--- src/rtl/i2s_sd_receiver.sv ---
// I2S / MSB-justified serial-data receiver: finds slots from WS edges, deserializes
// MSB-first words and presents them through a single-entry valid/ready holding register.
module i2s_sd_receiver #(
  parameter int DW = 32,
  parameter int CW = 6
) (
  input  logic          clk,
  input  logic          rst_,
  input  logic          rx_en,
  input  logic          standard,
  input  logic          frame_size,
  input  logic          stereo,
  input  logic          ws,
  input  logic          sd,
  output logic [DW-1:0] rx_data,
  output logic          rx_chan,
  output logic          rx_valid,
  input  logic          rx_ready,
  output logic          overflow,
  output logic          short_err,
  output logic          busy
);

  typedef enum logic [1:0] {IDLE, CAP_L, CAP_R, SKIP_R} state_t;

  state_t        state, state_nx;
  logic          prev_left, pend_l, pend_r;
  logic          std_q, fs_q, st_q, load_cfg;
  logic [CW-1:0] cnt, cnt_nx, n_bits;
  logic [DW-1:0] sr, sr_nx, first_bit;
  logic          cmp_vld, cmp_vld_nx, cmp_chan, cmp_chan_nx, short_nx;
  logic [DW-1:0] cmp_data, cmp_data_nx;
  logic          msb_mode, is_left, left_raw, right_raw, left_ev, right_ev, capturing;

  // In I2S the slot boundary lags the WS edge by one clock, so the edge is delayed
  // through pend_l/pend_r; from then on both standards share the same datapath.
  assign msb_mode  = (state == IDLE) ? standard : std_q;
  assign is_left   = (ws == msb_mode);
  assign left_raw  = is_left & ~prev_left;
  assign right_raw = ~is_left & prev_left;
  assign left_ev   = msb_mode ? left_raw : pend_l;
  assign right_ev  = msb_mode ? right_raw : pend_r;
  assign capturing = (state == CAP_L) || (state == CAP_R);
  assign n_bits    = fs_q ? CW'(DW) : CW'(DW / 2);
  assign first_bit = {{(DW-1){1'b0}}, sd};
  assign busy      = capturing;

  always_comb begin
    state_nx    = state;
    cnt_nx      = cnt;
    sr_nx       = sr;
    cmp_vld_nx  = 1'b0;
    cmp_chan_nx = cmp_chan;
    cmp_data_nx = cmp_data;
    short_nx    = 1'b0;
    load_cfg    = 1'b0;
    if (left_ev || (right_ev && state == CAP_L)) begin
      // A slot cut short still yields its bits, MSB-aligned within the slot width.
      if (capturing && cnt != '0 && cnt < n_bits) begin
        cmp_vld_nx  = 1'b1;
        cmp_data_nx = sr << (n_bits - cnt);
        cmp_chan_nx = (state == CAP_R);
        short_nx    = 1'b1;
      end
      cnt_nx = '0;
      sr_nx  = '0;
      if (left_ev) begin
        state_nx = rx_en ? CAP_L : IDLE;
        load_cfg = rx_en;
      end else begin
        state_nx = st_q ? CAP_R : SKIP_R;
      end
      if (state_nx == CAP_L || state_nx == CAP_R) begin
        sr_nx  = first_bit;
        cnt_nx = CW'(1);
      end
    end else if (capturing && cnt < n_bits) begin
      sr_nx  = {sr[DW-2:0], sd};
      cnt_nx = cnt + CW'(1);
      if (cnt == n_bits - CW'(1)) begin
        cmp_vld_nx  = 1'b1;
        cmp_data_nx = sr_nx;
        cmp_chan_nx = (state == CAP_R);
      end
    end
  end

  always_ff @(posedge clk or negedge rst_) begin
    if (!rst_) begin
      state     <= IDLE;
      prev_left <= 1'b0;
      pend_l    <= 1'b0;
      pend_r    <= 1'b0;
      std_q     <= 1'b0;
      fs_q      <= 1'b0;
      st_q      <= 1'b0;
      cnt       <= '0;
      sr        <= '0;
      cmp_vld   <= 1'b0;
      cmp_chan  <= 1'b0;
      cmp_data  <= '0;
      short_err <= 1'b0;
    end else begin
      state     <= state_nx;
      prev_left <= is_left;
      pend_l    <= left_raw;
      pend_r    <= right_raw;
      cnt       <= cnt_nx;
      sr        <= sr_nx;
      cmp_vld   <= cmp_vld_nx;
      cmp_chan  <= cmp_chan_nx;
      cmp_data  <= cmp_data_nx;
      short_err <= short_nx;
      if (load_cfg) begin
        std_q <= standard;
        fs_q  <= frame_size;
        st_q  <= stereo;
      end
    end
  end

  // Holding register: a pop and a load on the same edge leave it full with the new word.
  always_ff @(posedge clk or negedge rst_) begin
    if (!rst_) begin
      rx_data  <= '0;
      rx_chan  <= 1'b0;
      rx_valid <= 1'b0;
      overflow <= 1'b0;
    end else begin
      overflow <= 1'b0;
      if (cmp_vld) begin
        if (rx_valid && !rx_ready) begin
          overflow <= 1'b1;
        end else begin
          rx_data  <= cmp_data;
          rx_chan  <= cmp_chan;
          rx_valid <= 1'b1;
        end
      end else if (rx_valid && rx_ready) begin
        rx_valid <= 1'b0;
      end
    end
  end

endmodule

--- config.mk ---
export PLATFORM = asap7
export DESIGN_NAME = i2s_sd_receiver
export DESIGN_NICKNAME = d
export VERILOG_FILES = /design/src/rtl/i2s_sd_receiver.sv
export SDC_FILE = /design/constraint.sdc
export NUM_CORES = 1
export LEC_CHECK = 0
export BUFFER_PORTS_ARGS = -buffer_cell BUFx3_ASAP7_75t_R
export CELL_PAD_IN_SITES_DETAIL_PLACEMENT = 1
export CELL_PAD_IN_SITES_GLOBAL_PLACEMENT = 2
export CORE_MARGIN = 0.75
export CORE_UTILIZATION = 25
export CORNER = BC
export CTS_CLUSTER_DIAMETER = 20
export DETAILED_ROUTE_END_ITERATION = 7
export PLACE_DENSITY = 0.62
export SKIP_LAST_GASP = 1
export SLEW_MARGIN = 20
export SYNTH_ARGS = -nofsm -noshare
export SYNTH_HDL_FRONTEND = slang
export SYNTH_SLANG_ARGS = --single-unit
--- constraint.sdc ---
# times in ps, capacitances in fF
create_clock -name clk -period 390 [get_ports clk]
set_clock_uncertainty 10 [all_clocks]
set_input_delay 39 -clock clk [delete_from_list [all_inputs] [get_ports clk]]
set_output_delay 39 -clock clk [all_outputs]
set_load 2 [all_outputs]
# After elaboration in Yosys (flattened, before gate mapping)
# Index checks and enable logic that the tools add are counted.
[op_classes] eq_ne=8 n_mux=34 magnitude_cmp=1 n_reduce_logical=18 addsub=3 bitwise_logic=5 shifts=1
[ops] operator="32-bit two-way mux" count=6
[ops] operator="32-bit by 6-bit left shift with 32-bit output" count=1
[ops] operator="1-bit two-way mux" count=23
[ops] operator="6-bit two-way mux" count=3
[ops] operator="6-bit by 1-bit adder with 6-bit output, second input constant" count=1
[ops] operator="6-bit equality test" count=1
[ops] operator="1-bit logical AND" count=6
[ops] operator="6-bit less-than comparator" count=1
[ops] operator="2-bit nonzero test" count=3
[ops] operator="6-bit nonzero test" count=1
[ops] operator="6-bit by 1-bit subtractor with 6-bit output, second input constant" count=1
[ops] operator="6-bit subtractor" count=1
[ops] operator="2-bit by 1-bit equality test with 1-bit output, second input constant" count=2
[ops] operator="2-bit equality test, second input constant" count=2
[ops] operator="2-bit two-way mux" count=2
[ops] operator="2-bit AND reduction" count=2
[ops] operator="1-bit logical OR" count=3
[ops] operator="1-bit inverter" count=3
[ops] operator="3-bit AND reduction" count=1
[ops] operator="1-bit AND" count=2
[ops] operator="2-bit logical NOT" count=1
[ops] operator="2-bit by 1-bit inequality test with 1-bit output, second input constant" count=1
[ops] operator="2-bit inequality test, second input constant" count=1
[ops] operator="1-bit equality test" count=1
[ops] operator="1-bit logical NOT" count=1
[totals] out_inout_bits=37 reg_bits=116 in_bits=9 word_cells=87

# Longest topological paths before layout
# Gate-level depths: netlist (run 1).
[depth] word_depth=13 mapped_depth=10 ltp_nobuf=8

# Least setup slack after synthesis (run 1)
# OpenSTA, ideal clock, no wires.
[synth_path] path_kind="register -> register" start="register cnt[1]" end="register cmp_data[1]" t_arrival_ps=241.6 setup_ps=15.2 period_less_slack_ps=266.9 slack_ps=123.1 t_required_ps=364.8 path_buffers=1 path_stages_with_launch=9 path_cell_list="DFFASRHQNx1 -> AND4x2 -> NOR3x1 -> OA21x2 -> OR4x2 -> OR3x1 -> BUFx6f -> OA211x2 -> AOI21x1"
[synth_between] elab_chain_len=5 word_cells_on_any_way=14 cone_classes="add/sub (1); order compare (1); eq/ne (2); shift (1); mux (2); reduce/logical (7)"
[synth_lines] item="from (decl)" line_no="29" text="logic [CW-1:0] cnt, cnt_nx, n_bits;"
[synth_lines] item="from (signal assigned)" line_no="108" text="cnt <= cnt_nx;"
[synth_lines] item="parallel branches: the longest is 5 deep, another holds 6-bit subtractor"
[synth_lines] item="to (signal assigned)" line_no="112" text="cmp_data <= cmp_data_nx;"
[synth_lines] item="to (decl)" line_no="32" text="logic [DW-1:0] cmp_data, cmp_data_nx;"
# Several ways; the timed one is not identified. The select of a mux whose other input is x is not followed.
# A chain may end at the register's enable or synchronous reset.

# Worst setup path after layout (run 1)
[layout_path] start="register cnt[3]" end="register cmp_data[1]"
# The elaborated chain is that of the path after synthesis.

==> metrics list, run 1 <==
* Status: complete, no violations
* Final-layout fill cell count: 2360
* Cell count of the worst reg-to-reg path: 7
- The mapped netlist covers ~110 sq um.
- Across the run, the number of max-cap violations was 0.
- Die extent in x: 22.52 um
- The final layout contains 970 nets.
* Synthesis-to-layout area growth: 14.86%
- The worst path uses 79.01% of the clock period.
* Remaining max-slew budget at the tightest pin: 42.27%
- # IOs: 46
* Root Buffer Master: BUFx4
* Area fraction in compound gates after synthesis: 31.97%
- The critical path contains buffers and inverters numbering 0 combined.
- For this design, the sink count on the clock tree is between 100 and 150.
- The initial utilization of the core area, before any placement, comes to between 20% and 30%.
- For this run, asynchronously set or reset flops after synthesis account for 100.0%.
- After detailed routing, the total wire length is between 2000 and 3000 um.
* Clock latency reported for the late side of the worst-skew pair: around 66 ps
- Crit path required time: approximately 430 ps
* Half-perimeter wire length after placement: 1942 um
- Count of buffers added by post-CTS timing repair for setup: 0
- Post-Synthesis Mean Instance Area: roughly 0.14 sq um
* Placement Rows: 77
- Maximum fanout along the worst path: 8
* Pin count of the biggest net entering global routing: between 60 and 70
- The via count of the first global-routing pass is roughly 7300.
* Fraction of the mapped netlist area in adder cells: 0%
- Simple-gate area share of the yosys netlist: 18.55%
- Reg2reg start: cnt[3]
- Largest buffer count on any clock path: 2
- The worst setup path is launched from a flop.
* Level count of the clock H-tree: 4
- Setup violations remaining at the end of the flow were counted as 0.
- Num CTS Buffers: 17
- Slowest Stage Delay on Critical Path: 65 ps
* Highest Clock Rate: 3245 MHz
- First-pass GRT wire length: 4224 um
- Clock transition at the registers of the reported paths: around 11 ps
- The most used flip-flop cell after synthesis is DFFASRHQNx1.
- At the worst endpoint, the arrival time is 346 ps.
- Yosys warns: 1
- Worst Setup End Kind: flop
- Tightest hold margin: 1.902 ps
* Xor-xnor portion of the synthesized cell area: around 1.5%
- The total overflow left after global routing is 0.
* Fraction of layout instances using a drive strength above 1: roughly two fifths
* Launching instance or port of the critical path: cnt[3]
- Global routing used 6.694% of the available tracks across all layers.
- Sequential element share of the synthesized area: 39.80%
* Total vias in the final route: roughly 8000
* Port buffer count: 45
- Critical-path cell list: AND4x2 -> NOR3x1 -> OA21x2 -> OR4x2 -> OR3x1 -> OA211x2 -> AOI21x1
- The critical path in this run is classified as reg2reg.
* Routability-driven placement congestion ratio: roughly 0.55
* Number of distinct library cell variants in the gate-level netlist after synthesis: 37
- TritonCTS built the clock tree.
- Transition time at the pin with the least slew margin: 184.7 ps
- In this run the standard cell core region covers about 440 sq um.
- Area enclosed by the die boundary: 507.2 sq um
- Final slew viol count: 0
* Diodes inserted: 0
* Number of gates resized after cts: 0
- First-pass iteration count of the detailed router: 4
* Vias per cell: 7.122
- WL/cell: 2.421 um
- Number of stages on the worst setup path: 7
* Largest delay share family, worst path: simple AND/OR/NAND/NOR gates
- For this run, design rule violations remaining after detail routing come to 0.
* Cell count after synthesis: 816
- Final Hold Vio Count: 0
- By area, the combinational part of the netlist is dominated by compound AO/OA/AOI/OAI gates.
- The smallest clock period supported by the final layout is computed as a little over 300 ps.
- Cell with the largest stage delay on the worst path: DFFASRHQNx1
- Die boundary height: between 20 and 25 um
- Type of the worst min-delay path: in2async
* Post-route antenna net violation count: 0
- Setup total negative slack: 0 ps
* FF+latch count, synth: 116
- RSZ-0062 raised after global routing: no
* Initial drt markers: 212
- The number of hold buffers added after CTS was 23.
layer usage:
layer | routed length (um) | track usage, %
M2 | 1263 | 16.84
M3 | 1311 | 12.79
M4 | 113 | 1.569
M5 | 43 | 1.508
M6 | 0 | 0
M7 | 0 | 0
metrics by stage:
step | instance area [sq um] | utilization, % | std cells | worst slack (ps)
after detailed placement | 119.9 | 27.45 | 1073 | 86.25
after global placement | 119.9 | 27.45 | 1073 | 87.95
after CTS | 126.9 | 29.06 | 1128 | 81.25
final | 126.9 | 29.06 | 1128 | 81.85
after floorplan | 115.5 | - | 931 | 123.1
after global routing | 126.9 | 29.06 | 1128 | 73.73
cells in the mapped netlist (4+ instances only):
| library cell | instances | area share [%] |
|---|---|---|
| AND2x2 | 16 | 1.3 |
| AND3x1 | 23 | 1.8 |
| AO21x1 | 47 | 3.7 |
| AO221x1 | 13 | 1.7 |
| AO22x1 | 4 | 0.48 |
| AOI21x1 | 10 | 1.1 |
| AOI22x1 | 6 | 0.79 |
| BUFx2 | 62 | 4.1 |
| BUFx6f | 4 | 0.53 |
| DFFASRHQNx1 | 116 | 40 |
| INVx1 | 83 | 3.3 |
| NAND2x1 | 88 | 7.0 |
| NOR2x1 | 14 | 1.1 |
| OA211x2 | 102 | 11 |
| OA21x2 | 83 | 7.7 |
| OAI21x1 | 9 | 0.95 |
| OAI22x1 | 17 | 2.2 |
| OR2x2 | 41 | 3.2 |
| OR3x1 | 39 | 3.1 |
| XNOR2x2 | 8 | 1.2 |
final cells by class:
type / count / area (sq um) / area share (%)
clock inverters: 8 / 0.7436 / 0.5859
clock buffers: 24 / 4.622 / 3.642
multi-input cells: 546 / 57.49 / 45.30
repair buffers: 79 / 6.751 / 5.319
inverters: 85 / 3.762 / 2.964
flip-flops and latches: 116 / 43.97 / 34.65
tie cells: 116 / 5.074 / 3.998
well taps: 154 / 4.491 / 3.539
path summary, 6_finish.rpt:
kind                           endpoint  slack [ps]
setup / recovery            cmp_data[1]          82
hold / removal                     fs_q           2
setup reg to reg            cmp_data[1]          82
hold reg to reg            cmp_data[28]          30
max in group asynchronous  cmp_data[24]         316
min in group clk                  std_q           5
state kept, by name (all words and copies together), names as in the netlist, 2 cells and up:
register and count:
cmp_data 32, cnt 6, rx_data 32, sr 32
state 2
placed cells by master (no fill, tap or decap), types with 2 or more instances in the layout:
cell	synthesis	routed
AND2x2	16	16
AND3x1	23	23
AO211x2	3	3
AO21x1	47	47
AO221x1	13	13
AO22x1	4	4
AO31x2	2	2
AO32x1	3	3
AOI211x1	2	2
AOI21x1	10	10
AOI221x1	2	2
AOI22x1	6	6
BUFx10	0	16
BUFx12	0	4
BUFx2	62	25
BUFx3	2	53
BUFx6f	4	3
DFFASRHQNx1	116	116
INVx1	83	83
INVx3	1	3
INVx5	0	5
NAND2x1	88	88
NOR2x1	14	13
NOR3x1	3	3
OA211x2	102	102
OA21x2	83	83
OA31x2	2	2
OAI21x1	9	9
OAI22x1	17	17
OR2x2	41	41
OR3x1	39	39
OR4x1	3	3
TIEHIx1	1	116
XNOR2x2	8	8
XOR2x2	2	2
cell families (layout without fill, tap and decap cells):
kind of cell / count (synthesis) / after routing
simple gates: 230 / 230
compound gates: 306 / 306
flops: 116 / 116
xor+xnor: 10 / 10
other cells: 1 / 116
buf+inv: 153 / 196
worst min-delay path, cell delays in order:
cell	delay [ps]
BUFx2	10
BUFx2	12
BUFx3	15
BUFx6f	20
Power of run 1 is left out: the tool's default activity adds up to more than one toggle a clock period on the data nets, which glitch-free logic cannot reach.
==> inputs of run 2 (changes only) <==
--- a/config.mk
+++ b/config.mk
@@ -5,6 +5,7 @@
 export SDC_FILE = /design/constraint.sdc
 export NUM_CORES = 1
 export LEC_CHECK = 0
+export ABC_AREA = 1
 export BUFFER_PORTS_ARGS = -buffer_cell BUFx3_ASAP7_75t_R
 export CELL_PAD_IN_SITES_DETAIL_PLACEMENT = 1
 export CELL_PAD_IN_SITES_GLOBAL_PLACEMENT = 2
@@ -13,7 +14,7 @@
 export CORNER = BC
 export CTS_CLUSTER_DIAMETER = 20
 export DETAILED_ROUTE_END_ITERATION = 7
-export PLACE_DENSITY = 0.62
+export PLACE_DENSITY = 0.64
 export SKIP_LAST_GASP = 1
 export SLEW_MARGIN = 20
 export SYNTH_ARGS = -nofsm -noshare
==> constraint.sdc (replaced) <==
# times in ps, capacitances in fF
create_clock -name clk -period 280 [get_ports clk]
set_clock_uncertainty 10 [all_clocks]
set_input_delay 28 -clock clk [delete_from_list [all_inputs] [get_ports clk]]
set_output_delay 28 -clock clk [all_outputs]
set_load 2 [all_outputs]
==> run 2 against run 1 <==
Fmax grew 16%. Design area grew 17%. Sequential cell count is the same. Critical path depth grew 2. Non-clock buffer count grew 47. Critical path type unchanged.
==> metrics list, run 2 <==
* Area fraction in compound gates after synthesis: 31.82% (-0.15 points)
- Post-Synthesis Mean Instance Area: 0.1329 sq um (-1.8%)
- The clock-pin slew of the registers on the worst-case setup and hold paths is 9 ps (-2 ps).
- Non-Filler Instances: 1313 (+16%)
- TritonCTS built the clock tree.
- The minimum clock period after layout is 266.1 ps (-42.05 ps).
* Period utilisation layout: 95.03% (+16 points)
- Root Buffer Master: BUFx8
- End point of the most critical hold path: rx_valid
- Leakage power: ~77 nW
* Xor-xnor portion of the synthesized cell area: 1.158% (-0.29 points)
- Worst setup slack for register-to-register paths: 14 ps (-68 ps)
- Effective utilization at floorplan: 25.25% (-0.050 points)
- From synthesis to final layout, the design area changed by 19.05%.
* Total placed cells including tap cells: 1255 (+17%)
* Post-route antenna net violation count: 0 (unchanged)
- The half-perimeter wire length after placement came to 2333 um (+20%).
* Simple-gate area share of the yosys netlist: 23.82% (+5.3 points)
- The share of synthesized area occupied by flip-flops and latches was 35.27% (-4.5 points).
- Max-cap violation count: 0 (unchanged)
- The number of CTS-inserted buffers was 17 (unchanged).
- Launch point of the worst hold path: rx_ready
- RSZ-0062 raised after global routing: no
- Largest buffer count on any clock path: 2 (unchanged)
- Setup total negative slack: 0 ps (unchanged)
- Clock sink count: 116 (unchanged)
* Maximum fanout along the worst path: 8 (unchanged)
- Final Hold Vio Count: 0 (unchanged)
* Routability-driven placement congestion ratio: 0.5514 (+0.57%)
* # setup viols final: 0 (unchanged)
* Worst Setup End Kind: flop
- The synthesized cell area was 124.7 sq um (+13%).
* Highest-count cells in the layout ignoring fill and taps: 180 x NOR2x1, 151 x AOI21x1, 131 x OAI21x1, 116 x DFFASRHQNx1, 116 x TIEHIx1
- The post-route DRC violation count was 0 (unchanged).
* Area enclosed by the die boundary: 567.9 sq um (+12%)
- The count of standard-cell rows is 82 (+6.5%).
- The die extent in x is 23.83 um (+5.8%).
- Type of the worst min-delay path: in2reg
- Most instantiated flip-flop cell in the synthesis netlist: DFFASRHQNx1
* Worst ir drop on vdd: 0.009542 V
- The global-route congestion overflow total came to 0 (unchanged).
- Status: complete, no violations
- Share of the synthesized area in the top cell type: 35.27% (-4.5 points)
- The logic depth of the worst register-to-register path is 9 (+2).
- In the post-synthesis netlist, the cell with the most instances is NOR2x1.
- The share of synthesized cell area in full adder, half adder and majority cells is 0% (unchanged).
- Final slew viol count: 0 (unchanged)
- RR Endpoint: cmp_data[9]
- The antenna diode instance count is 0 (unchanged).
- The quantity of I/O buffers inserted on ports was 45 (unchanged).
* Level count of the clock H-tree: 4 (unchanged)
* Share of async-settable or async-resettable flops after synthesis: 100.0% (unchanged)
- Data arrival time of the critical path: 300 ps (-46 ps)
- Number of distinct library cell variants in the gate-level netlist after synthesis: 27 (-27%)
- After synthesis, the cell types taking the most area are DFFASRHQNx1 35%, AOI21x1 14%, NOR2x1 13%, OAI21x1 12%, NOR3x1 4.6%.
- The insertion delay to the later sink of the worst-skew pair was 75 ps (+10 ps).
- Fraction of layout instances using a drive strength above 1: 18.10% (-21 points)
- Die boundary height: 23.83 um (+5.8%)
* Ratio of total power to cell area: ~36000 nW/um^2
* Transition time at the pin with the least slew margin: 114.6 ps (-70.18 ps)
* Cell count after synthesis: 938 (+15%)
- Worst hold path stage count: 6
- Critical path launch point type: flop
- The detail-routed via count per cell is 6.727 (-5.5%).
- The largest registers in the layout are cmp_data x32, rx_data x32, sr x32.
- In the synthesized netlist, the cells that appear most often are 181 x NOR2x1, 151 x AOI21x1, 131 x OAI21x1.
- The max-slew headroom at the worst pin came to 64.20% (+22 points).
* # IOs: 46 (unchanged)
* FF+latch count, synth: 116 (unchanged)
- WL/cell: 2.296 um (-5.2%)
- The maximum operating frequency was 3758 MHz (+16%).
- Total number of nets in the final design: 1145 (+18%)
* Overall fraction of global-route tracks in use: 6.819% (+0.12 points)
- The warning count from the yosys run came to 1 (unchanged).
- Pin count of the biggest net entering global routing: 47 (-24%)
* Total vias in the final route: 8833 (+9.9%)
- Area of the core: 493.8 sq um (+13%)
- Initial drt markers: 107 (-50%)
- Via count of the first global-routing pass: 8339 (+14%)
- Main combinational cell family by area after synthesis: compound AO/OA/AOI/OAI gates
- The largest total area in the synthesized netlist belongs to DFFASRHQNx1.
- The first-pass detailed-route iteration total is 4 (unchanged).
* Type of the worst setup path: reg2reg
- The wire length of the first global-routing pass is 4726 um (+12%).
- The startpoint identified for the worst register-to-register timing path is state[1].
* Most frequent standard cell in the layout excluding fill and tap cells: NOR2x1
- Wirelength, routed: 3015 um (+10%)
- The worst path required time came to 314 ps (-114 ps).
==> run 2: final cells by class <==
class                      count  area (sq um)
fill                        2680         345.3
clock buffer                  27         7.188
sequential                   116         43.97
tap                          164         4.782
tie                          116         5.074
multi-input combinational    659         70.87
inverter                     100         4.403
timing repair buffer         126         11.75
clock inverter                 5        0.3791
==> run 2: report_power, final <==
group / switching, mW / internal [mW] / leakage (nW)
combinational: 2.11 / 1.08 / 56.5
clock: 0.317 / 0.747 / 7.35
sequential: 0.173 / 0.916 / 12.9
==> run 2: how the worst max path moves through the flow <==
stage,start,end
4_1_cts,state[1],cmp_data[18]
6_report,state[1],cmp_data[9]
3_3_place_gp,state[0],cmp_data[21]
3_5_place_dp,state[1],cmp_data[19]
2_1_floorplan,cnt[0],cmp_data[10]
5_1_grt,state[1],cmp_data[6]
==> run 2: metrics by stage <==
| stage | cell area, sq um | util [%] | power [mW] | worst slack, ps | hold slack [ps] |
|---|---|---|---|---|---|
| global placement | 139.0 | 28.14 | 4.286 | 18.09 | 25.66 |
| global route | 148.4 | 30.06 | 5.572 | 2.488 | 4.041 |
| floorplan | 129.7 | - | 3.772 | 26.29 | 1.097 |
| detailed placement | 139.0 | 28.14 | 4.300 | 13.86 | 25.92 |
| CTS | 148.3 | 30.03 | 5.389 | 9.576 | 0.6470 |
| finish | 148.4 | 30.06 | 5.342 | 13.90 | 6.362 |
==> run 2: cell families (layout without fill, tap and decap cells) <==
kind of cell	after synthesis	in the layout
buffers and inverters	162	258
AOI/OAI and AO/OA	355	355
xor gates and xnor gates	9	9
other	1	116
and+or+nand+nor	295	295
DFF	116	116
==> run 2: layer usage <==
metal	global-route usage, %	routed length [um]	vias to the layer above
M6	0	0	0
M1	-	-	3368
M3	13.64	1511	223
M7	0	0	-
M2	16.33	1327	5188
M5	1.645	57	0
M4	1.593	119	54
==> run 2: what timing repair did <==
item,CTS,global route
hold endpoints to repair,48,15
setup buffers,0,0
gates resized for setup,0,0
hold buffers,24,2
==> run 2: critical path: stages, from the launching register on <==
cell         delay [ps]
DFFASRHQNx1          56
AND2x2               25
AOI21x1              19
AOI21x1              12
NOR2x1               18
NOR2x2               19
BUFx3                23
NOR3x1               35
NAND2x1              16
AOI21x1              12
(Power assumes the default switching activity.)
==> inputs of run 3 (changes only) <==
--- a/config.mk
+++ b/config.mk
@@ -12,9 +12,10 @@
 export CORE_MARGIN = 0.75
 export CORE_UTILIZATION = 25
 export CORNER = BC
-export CTS_CLUSTER_DIAMETER = 20
+export CTS_CLUSTER_DIAMETER = 30
 export DETAILED_ROUTE_END_ITERATION = 7
 export PLACE_DENSITY = 0.64
+export RECOVER_POWER = 50
 export SKIP_LAST_GASP = 1
 export SLEW_MARGIN = 20
 export SYNTH_ARGS = -nofsm -noshare
==> run 3 against run 2 <==
Total power barely moved. Largest power group unchanged. Register-to-register slack barely moved. Utilization hardly changed. Clock power about the same. Cell count unchanged. First-iteration DRC count did not move. Via count about the same.
==> metrics list, run 3 (synthesis gave the netlist of run 2 again) <==
- Status: complete, no violations
- The first-pass detailed-route iteration total was 4 (unchanged).
* Critical path launch point type: flop
* Launching instance or port of the critical path: state[1]
* Type of the worst min-delay path: in2reg
* Non-Filler Instances: 1313 (unchanged)
- The weighted congestion reported at the end of routability-driven placement was 0.5514 (unchanged).
- The cell count after placement was 1255 (unchanged).
- Final slew viol count: 0 (unchanged)
- Pin count of the biggest net entering global routing: 47 (unchanged)
- The worst setup path is of the reg2reg kind.
- The cell-internal power came to 2.741 mW (about the same).
* Clock tree from TritonCTS: built
* Final-layout fill cell count: 2680 (unchanged)
- Post-route antenna net violation count: 0 (unchanged)
- Slowest Stage Delay on Critical Path: 56 ps (about the same)
- Highest-count cells in the layout ignoring fill and taps: 181 x NOR2x1, 151 x AOI21x1, 131 x OAI21x1, 116 x DFFASRHQNx1, 116 x TIEHIx1
- The insertion delay to the later sink of the worst-skew pair came to 75 ps (about the same).
- The transition time at the pin with the least slew margin is 188.0 ps (+73.47 ps).
- Wirelength, routed: 3016 um (about the same)
* Setup total negative slack: 0 ps (unchanged)
- The hold violation count in the final report was 0 (unchanged).
* Effective utilization at floorplan: 25.25% (unchanged)
- Remaining max-slew budget at the tightest pin: 41.24% (-23 points)
- Area of the core: 493.8 sq um (unchanged)
- Setup repair after global routing left no endpoint under its margin.
- Vias per cell: 6.729 (about the same)
- The setup violation total in the final timing report was 0 (unchanged).
* Switching power summed over all nets: 2.599 mW (about the same)
- The antenna diode instance count was 0 (unchanged).
- The maximum level of the CTS H-tree came to 4 (unchanged).
- Share of power burned in registers: 20.4% (about the same)
- Overall fraction of global-route tracks in use: 6.819% (unchanged)
- Die extent in x: 23.83 um (unchanged)
* Maximum fanout along the worst path: 8 (unchanged)
- The final net count came to 1145 (unchanged).
* Worst setup slack for register-to-register paths: 14 ps (about the same)
* Launch point of the worst hold path: rx_ready
- The area enclosed by the die boundary was 567.9 sq um (unchanged).
* Cell with the largest stage delay on the worst path: DFFASRHQNx1
- The worst setup path is captured at a flop.
- Highest Clock Rate: 3758 MHz (unchanged)
- Crit path required time: 314 ps (about the same)
* Half-perimeter wire length after placement: 2333 um (unchanged)
- The library cell used most frequently in the layout, excluding fill and tap cells, is NOR2x1.
* Critical-path cell list: AND2x2 -> AOI21x1 -> AOI21x1 -> NOR2x1 -> NOR2x2 -> BUFx3 -> NOR3x1 -> NAND2x1 -> AOI21x1
- The die extent in y was 23.83 um (unchanged).
* Clock power share: 19.9% (about the same)
* Placement Rows: 82 (unchanged)
* Switching share of power: 48.68% (about the same)
- Port buffer count: 45 (unchanged)
- Grouping stages by cell kind, the critical path spends the most delay in simple AND/OR/NAND/NOR gates.
* Initial drt markers: 107 (unchanged)
- The fraction of layout cells with a size suffix above 1 is 18.02% (-0.087 points).
- Period utilisation layout: 95.03% (unchanged)
* Num CTS Buffers: 17 (unchanged)
- The static leakage power was 76.52 nW (-0.31%).
* Synthesis-to-layout area growth: 18.87%
- Data arrival time of the critical path: 300 ps (about the same)
- Clock transition at the registers of the reported paths: 9 ps (about the same)
* First-pass GRT wire length: 4726 um (unchanged)
- Total gr overflow: 0 (unchanged)
- The post-route DRC violation count is 0 (unchanged).
- Ratio of total power to cell area: 36030 nW/um^2 (+0.12%)
* Max-cap violation count: 0 (unchanged)
- Total vias in the final route: 8835 (+0.023%)
- Clock period minus final worst setup slack: 266.1 ps (unchanged)
- The worst path buffer plus inverter count is 1 (unchanged).
- The maximum buffer depth of the clock tree came to 2 (unchanged).
- The via count of the first global-routing pass was 8339 (unchanged).
- Worst ir drop on vdd: 0.009542 V (about the same)
- The number of clock sinks is 116 (unchanged).
- Combinational Power Share: 59.7% (about the same)
- WL/cell: 2.297 um (about the same)
- The number of I/O pins came to 46 (unchanged).
- The largest registers in the layout are cmp_data x32, rx_data x32, sr x32.
* Root Buffer Master: BUFx8
- The final design area excluding fillers is 148.2 sq um (-0.15%).
- Cell repeated most along the worst path: AOI21x1
- Placed Area: 139.0 sq um (unchanged)
- In this run the critical register-to-register path is launched from state[1].
run 3: cell types whose count changed in the layout (fill, tap and decap cells not counted):
cell / before / now
BUFx2: 27 / 30
BUFx6f: 19 / 17
BUFx3: 81 / 80
NOR2x1: 180 / 181
NOR2x2: 4 / 3
run 3: layer usage:
metal / global-route usage (%) / part of all wire (%) / wire length [um] / up-vias
M2: 16.33 / 44 / 1327 / 5190
M1: - / - / - / 3368
M5: 1.645 / 1.9 / 57 / 0
M3: 13.64 / 50 / 1511 / 223
M6: 0 / 0 / 0 / 0
M4: 1.593 / 3.9 / 119 / 54
M7: 0 / 0 / 0 / -
run 3: what timing repair did:
action,CTS,global route
resized for setup,0,0
setup buffers,0,0
hold buffers,24,2
endpoints found under the hold margin,48,15
run 3: power by group through the flow:
stage | Sequential [mW] | Clock [mW] | Combinational (mW)
floorplan | 1.08 | 0 | 2.69
global placement | 1.10 | 0 | 3.18
detailed placement | 1.10 | 0 | 3.20
CTS | 1.09 | 1.07 | 3.22
global route | 1.11 | 1.11 | 3.36
finish | 1.09 | 1.06 | 3.19
run 3: final cells by class:
cell class	instances	area [sq um]	area share (%)
Tie cell	116	5.074	3.424
Tap cell	164	4.782	3.227
Inverter	100	4.403	2.971
Clock inverter	5	0.3791	0.2558
Multi-Input combinational cell	659	70.82	47.78
Clock buffer	27	7.188	4.850
Sequential cell	116	43.97	29.67
Timing Repair Buffer	126	11.59	7.821
run 3: worst paths after layout:
kind | to | cells after the start
max in group asynchronous | cmp_vld | 7
min reg2reg | rx_data[24] | 2
max | cmp_data[9] | 9
min in group asynchronous | sr[22] | 7
min | rx_valid | 6
max reg2reg | cmp_data[9] | 9
run 3: worst min-delay path: stages:
cell	delay (ps)
BUFx2	10
BUFx2	12
BUFx3	11
BUFx2	13
OAI21x1	6
BUFx2	13
run 3: through the flow:
| step | power, mW | util [%] | hold WS, ps | setup WS [ps] |
|---|---|---|---|---|
| after floorplan | 3.772 | - | 1.097 | 26.29 |
| after global placement | 4.286 | 28.14 | 25.66 | 18.09 |
| after detailed placement | 4.300 | 28.14 | 25.92 | 13.86 |
| after CTS | 5.389 | 30.03 | 0.6470 | 9.576 |
| after global routing | 5.570 | 30.02 | 4.041 | 2.488 |
| final | 5.340 | 30.02 | 6.365 | 13.90 |
